## src/rtl/mem_arbiter.sv

```systemverilog
// Round-robin arbiter sharing one memory req/rec port between CHANNELS masters.
// A per-transaction watchdog aborts a hung downstream access, answers the master
// with all-ones data and raises a sticky bus_error.
//
//   state     | meaning
//   ----------+---------------------------------------------------
//   S_IDLE    | evaluate requests, latch the winner into mem_*
//   S_ACTIVE  | downstream request outstanding, watchdog running
//   S_RELEASE | wait for granted ch_req and mem_rec to both drop
module mem_arbiter #(
    parameter int CHANNELS = 2,
    parameter int ADDR_W   = 32,
    parameter int DATA_W   = 32,
    parameter int TIMEOUT  = 256
) (
    input  logic                         mclk,
    input  logic                         reset,
    input  logic [CHANNELS-1:0]          ch_req,
    input  logic [CHANNELS-1:0]          ch_rw,
    input  logic [CHANNELS*ADDR_W-1:0]   ch_address,
    input  logic [CHANNELS*DATA_W-1:0]   ch_write_data,
    input  logic [CHANNELS*2-1:0]        ch_size,
    output logic [CHANNELS-1:0]          ch_rec,
    output logic [DATA_W-1:0]            ch_read_data,
    output logic                         mem_rw_req,
    output logic                         mem_rw,
    output logic [ADDR_W-1:0]            mem_address,
    output logic [DATA_W-1:0]            mem_write_data,
    output logic [1:0]                   mem_size,
    input  logic [DATA_W-1:0]            mem_read_data,
    input  logic                         mem_rec,
    output logic                         bus_error,
    output logic [2:0]                   error_chan
);

    localparam int WD_W = (TIMEOUT > 0) ? $clog2(TIMEOUT + 1) : 1;

    typedef enum logic [1:0] {
        S_IDLE,
        S_ACTIVE,
        S_RELEASE
    } state_t;

    state_t              state_q, state_d;
    logic [2:0]          rr_ptr_q, rr_ptr_d;
    logic [2:0]          grant_q, grant_d;
    logic [WD_W-1:0]     wd_cnt_q, wd_cnt_d;
    logic                mem_rw_req_q, mem_rw_req_d;
    logic                mem_rw_q, mem_rw_d;
    logic [ADDR_W-1:0]   mem_address_q, mem_address_d;
    logic [DATA_W-1:0]   mem_write_data_q, mem_write_data_d;
    logic [1:0]          mem_size_q, mem_size_d;
    logic [CHANNELS-1:0] ch_rec_q, ch_rec_d;
    logic [DATA_W-1:0]   ch_read_data_q, ch_read_data_d;
    logic                bus_error_q, bus_error_d;
    logic [2:0]          error_chan_q, error_chan_d;

    logic [3:0]          cand;
    logic [3:0]          nxt_sum;
    logic [2:0]          sel_ch;
    logic [2:0]          rr_next;
    logic                any_req;
    logic [CHANNELS-1:0] sel_onehot;
    logic [CHANNELS-1:0] grant_onehot;
    logic                grant_req;

    // Pick the first requester at or above rr_ptr (modulo CHANNELS); the
    // descending loop lets the smallest rotation distance win.
    always_comb begin
        cand    = '0;
        sel_ch  = '0;
        for (int i = CHANNELS - 1; i >= 0; i--) begin
            cand = {1'b0, rr_ptr_q} + 4'(i);
            if (cand >= 4'(CHANNELS)) begin
                cand = cand - 4'(CHANNELS);
            end
            if (|(ch_req & (CHANNELS'(1) << cand))) begin
                sel_ch = cand[2:0];
            end
        end
        nxt_sum = {1'b0, sel_ch} + 4'd1;
        if (nxt_sum >= 4'(CHANNELS)) begin
            nxt_sum = '0;
        end
        rr_next      = nxt_sum[2:0];
        any_req      = |ch_req;
        sel_onehot   = CHANNELS'(1) << sel_ch;
        grant_onehot = CHANNELS'(1) << grant_q;
        grant_req    = |(ch_req & grant_onehot);
    end

    // Next-state and datapath decisions for the arbitration FSM.
    always_comb begin
        state_d          = state_q;
        rr_ptr_d         = rr_ptr_q;
        grant_d          = grant_q;
        wd_cnt_d         = wd_cnt_q;
        mem_rw_req_d     = mem_rw_req_q;
        mem_rw_d         = mem_rw_q;
        mem_address_d    = mem_address_q;
        mem_write_data_d = mem_write_data_q;
        mem_size_d       = mem_size_q;
        ch_rec_d         = '0;
        ch_read_data_d   = ch_read_data_q;
        bus_error_d      = bus_error_q;
        error_chan_d     = error_chan_q;

        unique case (state_q)
            S_IDLE: begin
                if (any_req) begin
                    grant_d          = sel_ch;
                    rr_ptr_d         = rr_next;
                    mem_rw_d         = |(ch_rw & sel_onehot);
                    mem_address_d    = ch_address[int'(sel_ch) * ADDR_W +: ADDR_W];
                    mem_write_data_d = ch_write_data[int'(sel_ch) * DATA_W +: DATA_W];
                    mem_size_d       = ch_size[int'(sel_ch) * 2 +: 2];
                    mem_rw_req_d     = 1'b1;
                    wd_cnt_d         = WD_W'(TIMEOUT);
                    state_d          = S_ACTIVE;
                end
            end
            S_ACTIVE: begin
                // A response on the expiry cycle takes priority over the abort.
                if (mem_rec) begin
                    ch_rec_d       = grant_onehot;
                    ch_read_data_d = mem_read_data;
                    mem_rw_req_d   = 1'b0;
                    state_d        = S_RELEASE;
                end else if (TIMEOUT != 0) begin
                    wd_cnt_d = wd_cnt_q - WD_W'(1);
                    if (wd_cnt_q == WD_W'(1)) begin
                        ch_rec_d       = grant_onehot;
                        ch_read_data_d = '1;
                        mem_rw_req_d   = 1'b0;
                        bus_error_d    = 1'b1;
                        error_chan_d   = grant_q;
                        state_d        = S_RELEASE;
                    end
                end
            end
            S_RELEASE: begin
                // Late responses to an aborted access are swallowed here.
                if (!grant_req && !mem_rec) begin
                    state_d = S_IDLE;
                end
            end
            default: begin
                state_d = S_IDLE;
            end
        endcase
    end

    // State and output registers; reset abandons any outstanding request.
    always_ff @(posedge mclk or posedge reset) begin
        if (reset) begin
            state_q          <= S_IDLE;
            rr_ptr_q         <= '0;
            grant_q          <= '0;
            wd_cnt_q         <= '0;
            mem_rw_req_q     <= 1'b0;
            mem_rw_q         <= 1'b0;
            mem_address_q    <= '0;
            mem_write_data_q <= '0;
            mem_size_q       <= '0;
            ch_rec_q         <= '0;
            ch_read_data_q   <= '0;
            bus_error_q      <= 1'b0;
            error_chan_q     <= '0;
        end else begin
            state_q          <= state_d;
            rr_ptr_q         <= rr_ptr_d;
            grant_q          <= grant_d;
            wd_cnt_q         <= wd_cnt_d;
            mem_rw_req_q     <= mem_rw_req_d;
            mem_rw_q         <= mem_rw_d;
            mem_address_q    <= mem_address_d;
            mem_write_data_q <= mem_write_data_d;
            mem_size_q       <= mem_size_d;
            ch_rec_q         <= ch_rec_d;
            ch_read_data_q   <= ch_read_data_d;
            bus_error_q      <= bus_error_d;
            error_chan_q     <= error_chan_d;
        end
    end

    assign mem_rw_req     = mem_rw_req_q;
    assign mem_rw         = mem_rw_q;
    assign mem_address    = mem_address_q;
    assign mem_write_data = mem_write_data_q;
    assign mem_size       = mem_size_q;
    assign ch_rec         = ch_rec_q;
    assign ch_read_data   = ch_read_data_q;
    assign bus_error      = bus_error_q;
    assign error_chan     = error_chan_q;

endmodule

```

## config.mk

```make
export PLATFORM = asap7
export DESIGN_NAME = mem_arbiter
export DESIGN_NICKNAME = d
export VERILOG_FILES = /design/src/rtl/mem_arbiter.sv
export SDC_FILE = /design/constraint.sdc
export NUM_CORES = 1
export LEC_CHECK = 0
export BUFFER_PORTS_ARGS = -buffer_cell BUFx2_ASAP7_75t_R
export CAP_MARGIN = 40
export CORE_MARGIN = 1
export CORE_UTILIZATION = 44
export CORNER = BC
export CTS_BUF_LIST = BUFx8_ASAP7_75t_R BUFx16f_ASAP7_75t_R
export DETAILED_ROUTE_END_ITERATION = 6
export GPL_TIMING_DRIVEN = 0
export PLACE_DENSITY_LB_ADDON = 0.2
export SYNTH_ARGS = -nofsm -noshare
export SYNTH_HDL_FRONTEND = slang
export SYNTH_SLANG_ARGS = --single-unit
export TNS_END_PERCENT = 5
```

## constraint.sdc

```tcl
# times in ps, capacitances in fF
create_clock -name mclk -period 260 [get_ports mclk]
set_clock_uncertainty 10 [all_clocks]
set_input_delay 39 -clock mclk [delete_from_list [all_inputs] [get_ports mclk]]
set_output_delay 39 -clock mclk [all_outputs]
set_load 0.5 [all_outputs]
```

* After elaboration in Yosys (flattened, before gate mapping)
Index checks and enable logic that the tools add are counted.
Cells by class: magnitude comparators 3, reductions and logical operators 17, add/subtract/negate cells 5, equal/unequal tests 7, bitwise gates (word level) 5, mux-type cells 22, shifts and indexed selects 7
Operators with widths (count):
- $shiftx 64x9->32 | 2
- $mux 32 | 2
- $mux 9 | 2
- $pmux 9 s2 | 1
- $mux 2 | 7
- $reduce_and 3->1 | 4
- $reduce_or 2->1 | 5
- $eq 9x1->1 const B | 1
- $mux 3 | 3
- $sub 9x1->9 const B | 1
- $add 3x1->4 const B | 2
- $and 2x2->2 | 4
- $ge 4x2->1 const B | 2
- $mux 4 | 2
- $shl 1x4->2 const A | 2
- $ne 2x2->1 const B | 3
- $pmux 2 s3 | 1
- $shl 1x3->2 const A | 2
- $shiftx 4x5->2 | 1
- $reduce_and 2->1 | 2
- $reduce_bool 2->1 | 2
- $sub 3x2->4 const B | 1
- $sub 4x2->4 const B | 1
- $ge 3x2->1 const B | 1
- other kinds (9) | 12
Storage, ports and cells: logic and storage cells 79, register bits 123, output and inout port bits 106

* Logic depth before layout (Yosys ltp)
Gate-level depths: netlist of run 1.
word-level depth 11, mapped depth 7, mapped depth without buffers 4

* Worst setup path before layout of run 1
Ideal clock, no wire load.
path type flip-flop to flip-flop, from register wd_cnt_q[4], to register ch_read_data_q[0], in the netlist ch_read_data[0], data arrival time 179.9 ps, clock period less this slack 205.5 ps, stages on the path, launching flop included 6, slack 54.5 ps, cells stage by stage DFFASRHQNx1 -> AND4x1 -> AND4x2 -> OAI21x1 -> BUFx6f -> AOI22x1
On the way: word-level cells in the longest chain between the ends 3
Ends and longest elaborated chain:
- start: declaration | line 47 | logic [WD_W-1:0] wd_cnt_q, wd_cnt_d;
- start signal: assignment | line 173 | wd_cnt_q <= wd_cnt_d;
- $eq 9x1->1 | line 131 | if (wd_cnt_q == WD_W'(1)) begin
- $reduce_bool 2->1 (no line)
- $reduce_and 2->1 (no line)
- end signal: assignment | line 180 | ch_read_data_q <= ch_read_data_d;
- end: declaration | line 54 | logic [DATA_W-1:0] ch_read_data_q, ch_read_data_d;
Every way passes these cells. A chain may end at the register's enable or synchronous reset.

* Worst setup path after layout of run 1
from register wd_cnt_q[4], to register ch_read_data_q[23], in the netlist ch_read_data[23]
The elaborated chain is that of the path after synthesis.

==> metrics, run 1 <==
Adder-Cell Fraction of Synth Area 0; Final Hold Viols 0; DRT antenna net count 0; synthesized instance count 461; CTS clk-pin slew, worst paths 9 ps; Simple-Gate Fraction of Synth Area 0.04845; Worst Max-Slew Pin Slew 85.42 ps; setup TNS 0 ps; Inserted Clock Buffers 17; Ys Warns 1; clock buffer depth 2; global-route wire length before repair 3.648 mm; post-synth top area share 0.5803; Crit Path Max Fanout 10; post_cts resized 0; clk sinks 117; run status complete, no violations; Placed Cells 950; Setup Viol. Count Final 0; WL M4 312 µm; # port buffers 274; post-route insts no fill 1232; Area Overhead vs Synth 70.01%; Clock Latency Late Sink 58 ps; DIE WIDTH 15.18 µm; Compound-Gate Fraction of Synth Area 0.2461; core area 170.1 µm²; largest family of logic cells by synthesized area compound AO/OA/AOI/OAI gates; cells on worst reg2reg path 5; critical path class register to register; GRT Util Overall 0.1249; count of cell types in the netlist 31; Vias/cell 6.261; Crit Reg-Reg Endpoint ch_read_data[23]$_DFFE_PP0P_; Primary FF master, synth DFFASRHQNx1; leading area contributor after synthesis DFFASRHQNx1; mapped cell area 76.43 µm²; WHS Path Cells 3; multi-input logic area 22.51 µm²; post-detail-place hpwl 1.659 mm; Worst Hold End mem_address[30]$_DFFE_PP0P_; routed via count 7713; r2r setup slk 31 ps; global route overflow 0; Syn Area/Cell 0.1658 µm²; Post-Route WL 2.409 mm; CTS tree built; hold path start ch_address[30]; Post-CTS Setup Bufs 0; Startpoint Class register; DRT iter0 DRCs 172; fmax 4367 MHz; I/O pin cnt 277; vias in the first global route 7457; # diodes 0; filler instances 744; RR Startpoint wd_cnt_q[4]$_DFFE_PP0P_; FP Rows 48; M2 WL 692 µm; Max-Cap Viols 0; FFs w/ async S/R, synth 1.000; DIE AREA 230.4 µm²; H-Tree Depth 4; PD cells 32640 mW/mm²; ratio of cells with drive above 1 in the final layout 0.5898; worst endpoint required time 290 ps; Starting Density 0.4494; RePlAce Congestion 0.5987; DR pass1 iterations 6; Final period util 0.8807; Final min period 229.0 ps; LEAKAGE 61.84 nW; Die Span Y 15.18 µm; maximum vdd drop 9.476 mV; drt drc 0; kind of end point of the critical path register; Slew HR 0.7331; wire per inst 1.955 µm; flops & latches, synth 117; signal arrival time at the worst endpoint 259 ps; Slew Limit Fails 0; Final #Nets 1294; sequential cell area 44.35 µm²; M3 wire len 1.192 mm; post-synthesis xor/xnor area fraction 0; HP Class input pin to register; clk root buf BUFx8; unrepaired setup endpoints after global routing false; Synth area leaders DFFASRHQNx1 (58%), AO222x2 (15%), INVx1 (8.5%), AOI22x1 (6.1%), BUFx2 (2.1%); largest net degree at the start of global routing 49; Seq/Total Area, Yosys 0.5803
[cell usage in the layout (no fill, tap or decap), types with 3 or more instances in the layout]
master / synthesis / layout
AO21x1: 11 / 11
INVx1: 148 / 150
BUFx3: 3 / 3
AND3x1: 5 / 5
NOR2x1: 6 / 6
INVx3: 0 / 7
AO222x2: 67 / 67
BUFx2: 22 / 546
BUFx8: 0 / 5
BUFx6f: 7 / 7
BUFx16f: 0 / 18
NAND2x1: 10 / 10
DFFASRHQNx1: 117 / 117
OAI21x1: 3 / 3
AND2x2: 3 / 3
OR3x1: 4 / 4
OA211x2: 3 / 3
AOI22x1: 32 / 32
TIEHIx1: 1 / 117
[repair_timing]
item | 4_1_cts | 5_1_grt
setup endpoints to repair | 0 | 0
hold endpoints to repair | 120 | 29
hold buffers | 197 | 53
[kinds of logic after synthesis]
kind of cell / count (synthesis)
buffers and inverters: 181
AND/OR/NAND/NOR: 39
flip-flops: 117
AO/OA/AOI/OAI: 122
other: 2
[power by group]
part | switching, mW | internal, mW | total (mW) | leakage, nW
Sequential | 0.172 | 1.15 | 1.32 | 13.6
Combinational | 0.815 | 1.11 | 1.92 | 41.8
Clock | 0.328 | 0.669 | 0.997 | 6.42
[cell type report]
cell class,instances,share of cell area
Buffer,33,0.02311
Inverter,148,0.05004
Clock buffer,21,0.04623
Clock inverter,11,0.005498
Sequential cell,117,0.3413
Tie cell,119,0.04006
Tap cell,96,0.02154
Timing Repair Buffer,526,0.2989
Multi-Input combinational cell,161,0.1732
[stage by stage]
stage	setup WS (ps)	util	total power, mW	hold slack (ps)	area, µm²
5_1_grt	26.57	0.7641	4.370	-0.4706	129.9
2_1_floorplan	54.53	-	2.371	29.08	81.56
3_3_place_gp	40.91	0.6135	2.875	30.13	104.3
6_report	31.02	0.7641	4.241	1.273	129.9
4_1_cts	33.39	0.7413	4.138	-11.68	126.1
3_5_place_dp	37.76	0.6174	2.903	30.12	105.0
[worst max-delay path, stage by stage, from the launching register on]
cell and delay [ps]:
DFFASRHQNx1 56, AND4x1 34, AND4x2 36, OAI21x1 30
BUFx6f 28, AOI22x1 13
[registers in the layout, summed over array words and instances (netlist names), 2 cells and up]
name	flops
ch_read_data	32
ch_rec	2
mem_address	32
mem_size	2
mem_write_data	32
state_q	2
wd_cnt_q	9
[how the worst max path moves through the flow]
stage,cells after the start,start,end,slack (ps)
after global routing,5,wd_cnt_q[4]$_DFFE_PP0P_,ch_read_data[11]$_DFFE_PP0P_,27
after detailed placement,5,wd_cnt_q[4]$_DFFE_PP0P_,ch_read_data[23]$_DFFE_PP0P_,38
after floorplan,5,wd_cnt_q[4]$_DFFE_PP0P_,ch_read_data[0]$_DFFE_PP0P_,55
after CTS,5,wd_cnt_q[4]$_DFFE_PP0P_,ch_read_data[23]$_DFFE_PP0P_,33
final,5,wd_cnt_q[4]$_DFFE_PP0P_,ch_read_data[23]$_DFFE_PP0P_,31
after global placement,5,wd_cnt_q[4]$_DFFE_PP0P_,ch_read_data[9]$_DFFE_PP0P_,41
[metal layers]
metal  vias up  global-route usage  share of wire
M1        2807                   -              -
M2        4029              0.2414           0.29
M3         680              0.2554           0.49
M4         197             0.05210           0.13
M5           0             0.06571          0.088
M6           0                   0              0
M7           -                   0              0
[synthesized netlist by cell type (3+ instances only)]
| cell | instances |
|---|---|
| OA211x2 | 3 |
| AO21x1 | 11 |
| OR3x1 | 4 |
| AND2x2 | 3 |
| OAI21x1 | 3 |
| DFFASRHQNx1 | 117 |
| AND3x1 | 5 |
| BUFx2 | 22 |
| AOI22x1 | 32 |
| AO222x2 | 67 |
| BUFx3 | 3 |
| NAND2x1 | 10 |
| INVx1 | 148 |
| BUFx6f | 7 |
| NOR2x1 | 6 |
(Power assumes the default switching activity.)
==> inputs of run 2 (changes only) <==
--- a/config.mk
+++ b/config.mk
@@ -5,13 +5,13 @@
 export SDC_FILE = /design/constraint.sdc
 export NUM_CORES = 1
 export LEC_CHECK = 0
-export BUFFER_PORTS_ARGS = -buffer_cell BUFx2_ASAP7_75t_R
 export CAP_MARGIN = 40
 export CORE_MARGIN = 1
-export CORE_UTILIZATION = 44
+export CORE_UTILIZATION = 57
 export CORNER = BC
 export CTS_BUF_LIST = BUFx8_ASAP7_75t_R BUFx16f_ASAP7_75t_R
 export DETAILED_ROUTE_END_ITERATION = 6
+export DONT_BUFFER_PORTS = 1
 export GPL_TIMING_DRIVEN = 0
 export PLACE_DENSITY_LB_ADDON = 0.2
 export SYNTH_ARGS = -nofsm -noshare
==> metrics, run 2 (same netlist as run 1, synthesis figures left out) <==
run status finished with violations; failing checks negative hold slack; most frequent cells in the layout BUFx2 (332), INVx1 (153), DFFASRHQNx1 (117), TIEHIx1 (117), AO222x2 (67); Placement Cell Area 84.67 µm²; Clock Latency Late Sink 58 ps; Vias/cell 7.302; DR pass1 iterations 4; Seq pwr share 0.319; DIE AREA 184.4 µm²; Startpoint Class register; Max-Cap Viols 0; I/O pin cnt 277; fmax 3968 MHz; routed via count 7339; unrepaired setup endpoints after global routing false; vias in the first global route 5850; clock buffer depth 2; post-detail-place hpwl 1.388 mm; DRT antenna net count 0; clk sinks 117; worst endpoint required time 292 ps; Slew HR 0.7533; largest net degree at the start of global routing 51; RR Startpoint wd_cnt_q[4]$_DFFE_PP0P_; combinational cell fraction of total power 0.443; critical path class register to register; Final Core Density 0.8734; CTS clk-pin slew, worst paths 9 ps; Final #Nets 1080; ratio of cells with drive above 1 in the final layout 0.4908; DRT iter0 DRCs 166; Pint 2.851 mW; Post-Route WL 2.599 mm; cells on worst reg2reg path 6; worst setup path start wd_cnt_q[4]$_DFFE_PP0P_; CP delay by family, top simple AND/OR/NAND/NOR gates; H-Tree Depth 4; total power 4.193 mW; Area Overhead vs Synth 49.05%; hold_ws -9.471 ps; most common cell after layout, fill and taps aside BUFx2; FP Rows 42; GRT Util Overall 0.1340; Final Hold Viols 28; crit path cell chain AND4x1, AND4x2, OAI21x1, BUFx6f, AOI22x1, BUFx2; hold path start ch_write_data[14]; post_cts resized 0; Final period util 0.9692; number of cells on the critical path 6; wire per inst 2.586 µm; PD cells 36810 mW/mm²; Switching Share 0.3200; critical path's slowest cell DFFASRHQNx1; LEAKAGE 52.47 nW; CTS tree built; global route overflow 0; drt drc 0; Inserted Clock Buffers 17; signal arrival time at the worst endpoint 284 ps; WHS Path Cells 2; RePlAce Congestion 0.6093; Worst path max stage delay 57 ps; Setup Viol. Count Final 0; Net Sw Power 1.342 mW; Final min period 252.0 ps; Crit Path Max Fanout 10; setup TNS 0 ps; # diodes 0; global-route wire length before repair 3.019 mm; Die Span Y 13.58 µm; Worst Max-Slew Pin Slew 78.94 ps; Starting Density 0.5860; clk root buf BUFx8; DIE WIDTH 13.58 µm; HP Class input pin to register; Buf/Inv on CP 2; kind of end point of the critical path register; Clock power frac 0.238; maximum vdd drop 13.43 mV; # port buffers 0; core area 130.4 µm²; Slew Limit Fails 0; Final Cell Area 113.9 µm²
run 2: cell types whose count changed in the layout (fill, tap and decap cells not counted), sizes merged:
cell,change
BUF,-213
INV,-2
run 2: final cells by class:
cell class | count | area (µm²)
plain buffers | 33 | 3.003
tie cells | 119 | 5.205
fillers | 412 | 16.52
well taps | 84 | 2.449
clock buffers | 22 | 6.182
inverters | 148 | 6.503
clock inverters | 9 | 0.4666
multi-input cells | 161 | 22.51
flip-flops and latches | 117 | 44.35
repair buffers | 312 | 23.24
run 2: final timing paths:
path | end | slack [ps]
worst min-delay path | mem_write_data[14]$_DFFE_PP0P_ | -9
worst max register to register | ch_read_data[16]$_DFFE_PP0P_ | 8
worst max-delay path | ch_read_data[16]$_DFFE_PP0P_ | 8
min in group asynchronous | ch_read_data[12]$_DFFE_PP0P_ | 3
worst min register to register | wd_cnt_q[1]$_DFFE_PP0P_ | 35
max in group asynchronous | ch_read_data[3]$_DFFE_PP0P_ | 203
run 2: power by group through the flow:
stage	logic, mW	clock network, mW	registers [mW]
after global routing	1.91	1.02	1.35
after CTS	1.44	0.993	1.32
final	1.86	0.997	1.34
after detailed placement	1.21	0	1.33
after floorplan	1.06	0	1.31
after global placement	1.19	0	1.33
run 2: stage by stage:
step / instances / worst slack (ps)
floorplan: 578 / 54.53
global placement: 662 / 42.00
detailed placement: 664 / 40.35
CTS: 836 / 19.79
global route: 1005 / 6.954
finish: 1005 / 8.005
run 2: routing by layer:
metal | vias to the layer above | routed length (µm) | global-route usage
M1 | 2378 | - | -
M5 | 4 | 219 | 0.07258
M2 | 3745 | 625 | 0.2586
M6 | 0 | 0 | 0
M4 | 235 | 404 | 0.06504
M3 | 977 | 1350 | 0.2685
M7 | - | 0 | 0
run 2: what timing repair did:
| item | in CTS | in global routing |
|---|---|---|
| setup buffers | 0 | 0 |
| hold buffers | 141 | 169 |
| hold endpoints to repair | 144 | 70 |
==> inputs of run 3 (changes only) <==
--- a/config.mk
+++ b/config.mk
@@ -7,7 +7,7 @@
 export LEC_CHECK = 0
 export CAP_MARGIN = 40
 export CORE_MARGIN = 1
-export CORE_UTILIZATION = 57
+export CORE_UTILIZATION = 25
 export CORNER = BC
 export CTS_BUF_LIST = BUFx8_ASAP7_75t_R BUFx16f_ASAP7_75t_R
 export DETAILED_ROUTE_END_ITERATION = 6
==> metrics, run 3 (same netlist as run 1, synthesis figures left out) <==
run status finished with violations; failing checks negative hold slack; Crit Path Max Fanout 10; Die Span Y 19.48 µm; H-Tree Depth 4; filler instances 1372; Final Hold Viols 22; Final period util 0.9511; critical path class register to register; HP Class input pin to register; post-detail-place hpwl 1.614 mm; DIE WIDTH 19.48 µm; DRT antenna net count 0; post_cts resized 0; Crit Reg-Reg Endpoint ch_read_data[7]$_DFFE_PP0P_; Max-Cap Viols 0; largest net degree at the start of global routing 43; fmax 4044 MHz; worst endpoint required time 292 ps; hold_ws -9.755 ps; drt drc 0; Worst Max-Slew Pin Slew 118.8 ps; I/O pin cnt 277; Final #Nets 1100; FP Rows 64; RR Startpoint wd_cnt_q[4]$_DFFE_PP0P_; routed via count 6822; r2r setup slk 13 ps; most frequent cells in the layout BUFx2 (352), INVx1 (148), DFFASRHQNx1 (117), TIEHIx1 (117), AO222x2 (67); signal arrival time at the worst endpoint 279 ps; DRT iter0 DRCs 202; cells on worst reg2reg path 6; setup TNS 0 ps; DIE AREA 379.6 µm²; RePlAce Congestion 0.5694; Vias/cell 6.376; GRT Util Overall 0.06735; global route overflow 0; unrepaired setup endpoints after global routing false; clk root buf BUFx8; Inserted Clock Buffers 17; global-route wire length before repair 3.168 mm; wire per inst 2.174 µm; LEAKAGE 53.34 nW; total power 4.184 mW; # port buffers 0; Post-CTS Setup Bufs 0; PD cells 35860 mW/mm²; Starting Density 0.2536; CTS tree built; Startpoint Class register; DR pass1 iterations 4; Slew HR 0.6288; CTS clk-pin slew, worst paths 10 ps; worst setup path start wd_cnt_q[4]$_DFFE_PP0P_; Post-Route WL 2.326 mm; maximum vdd drop 8.365 mV; Final min period 247.3 ps; kind of end point of the critical path register; vias in the first global route 5654; Clock Latency Late Sink 59 ps; clk sinks 117; core area 301.4 µm²; clock buffer depth 2; Setup crit end ch_read_data[7]$_DFFE_PP0P_; Setup Viol. Count Final 0; ratio of cells with drive above 1 in the final layout 0.5074; # diodes 0; Area Overhead vs Synth 52.65%; Slew Limit Fails 0; most common cell after layout, fill and taps aside BUFx2
-- run 3: worst min-delay path by stage --
stage / cells past startpoint / start / end / slack (ps)
after floorplan: 1 / ch_read_data[0]$_DFFE_PP0P_ / ch_read_data[0]$_DFFE_PP0P_ / 29
after global placement: 2 / mem_read_data[15] / ch_read_data[15]$_DFFE_PP0P_ / 30
after detailed placement: 1 / ch_read_data[9]$_DFFE_PP0P_ / ch_read_data[9]$_DFFE_PP0P_ / 30
after CTS: 1 / ch_write_data[60] / mem_write_data[28]$_DFFE_PP0P_ / -27
after global routing: 2 / ch_write_data[17] / mem_write_data[17]$_DFFE_PP0P_ / -13
final: 2 / ch_write_data[6] / mem_write_data[6]$_DFFE_PP0P_ / -10
-- run 3: layer usage --
layer,routed length [µm],track usage
M2,754,0.1311
M3,1127,0.1296
M4,245,0.03329
M5,198,0.03882
M6,0,0
M7,0,0
-- run 3: worst max-delay path, stage by stage, from the launching register on --
cell and delay [ps]:
DFFASRHQNx1 56, AND4x1 34, AND4x2 35, OAI21x1 30
BUFx6f 29, AOI22x1 13, BUFx2 16
-- run 3: report_power, final --
group / internal, mW / total (mW) / switching, mW
Clock: 0.645 / 1.00 / 0.356
Sequential: 1.15 / 1.32 / 0.174
Combinational: 1.06 / 1.86 / 0.800
Total: 2.85 / 4.18 / 1.33
-- run 3: area by class of cell --
class | instances | area (µm²) | area share
Sequential cell | 117 | 44.35 | 0.3802
Inverter | 148 | 6.503 | 0.05574
Tie cell | 119 | 5.205 | 0.04461
Clock buffer | 19 | 5.657 | 0.04849
Timing Repair Buffer | 332 | 24.70 | 0.2117
Buffer | 33 | 3.003 | 0.02574
Tap cell | 128 | 3.732 | 0.03199
Multi-Input combinational cell | 161 | 22.51 | 0.1930
Clock inverter | 13 | 1.006 | 0.008623
-- run 3: metrics by stage --
step / util / instance area [µm²] / worst slack [ps] / std cells
finish: 0.3871 / 116.7 / 12.71 / 1070
CTS: 0.3436 / 103.5 / 16.57 / 890
global route: 0.3871 / 116.7 / 8.759 / 1070
detailed placement: 0.2852 / 85.95 / 37.29 / 708
floorplan: - / 81.56 / 54.53 / 578
global placement: 0.2830 / 85.29 / 38.70 / 706
-- run 3: timing repair --
| action | in CTS | in global routing |
|---|---|---|
| endpoints found under the hold margin | 143 | 111 |
| setup endpoints to repair | 0 | 0 |
| hold buffers | 150 | 180 |
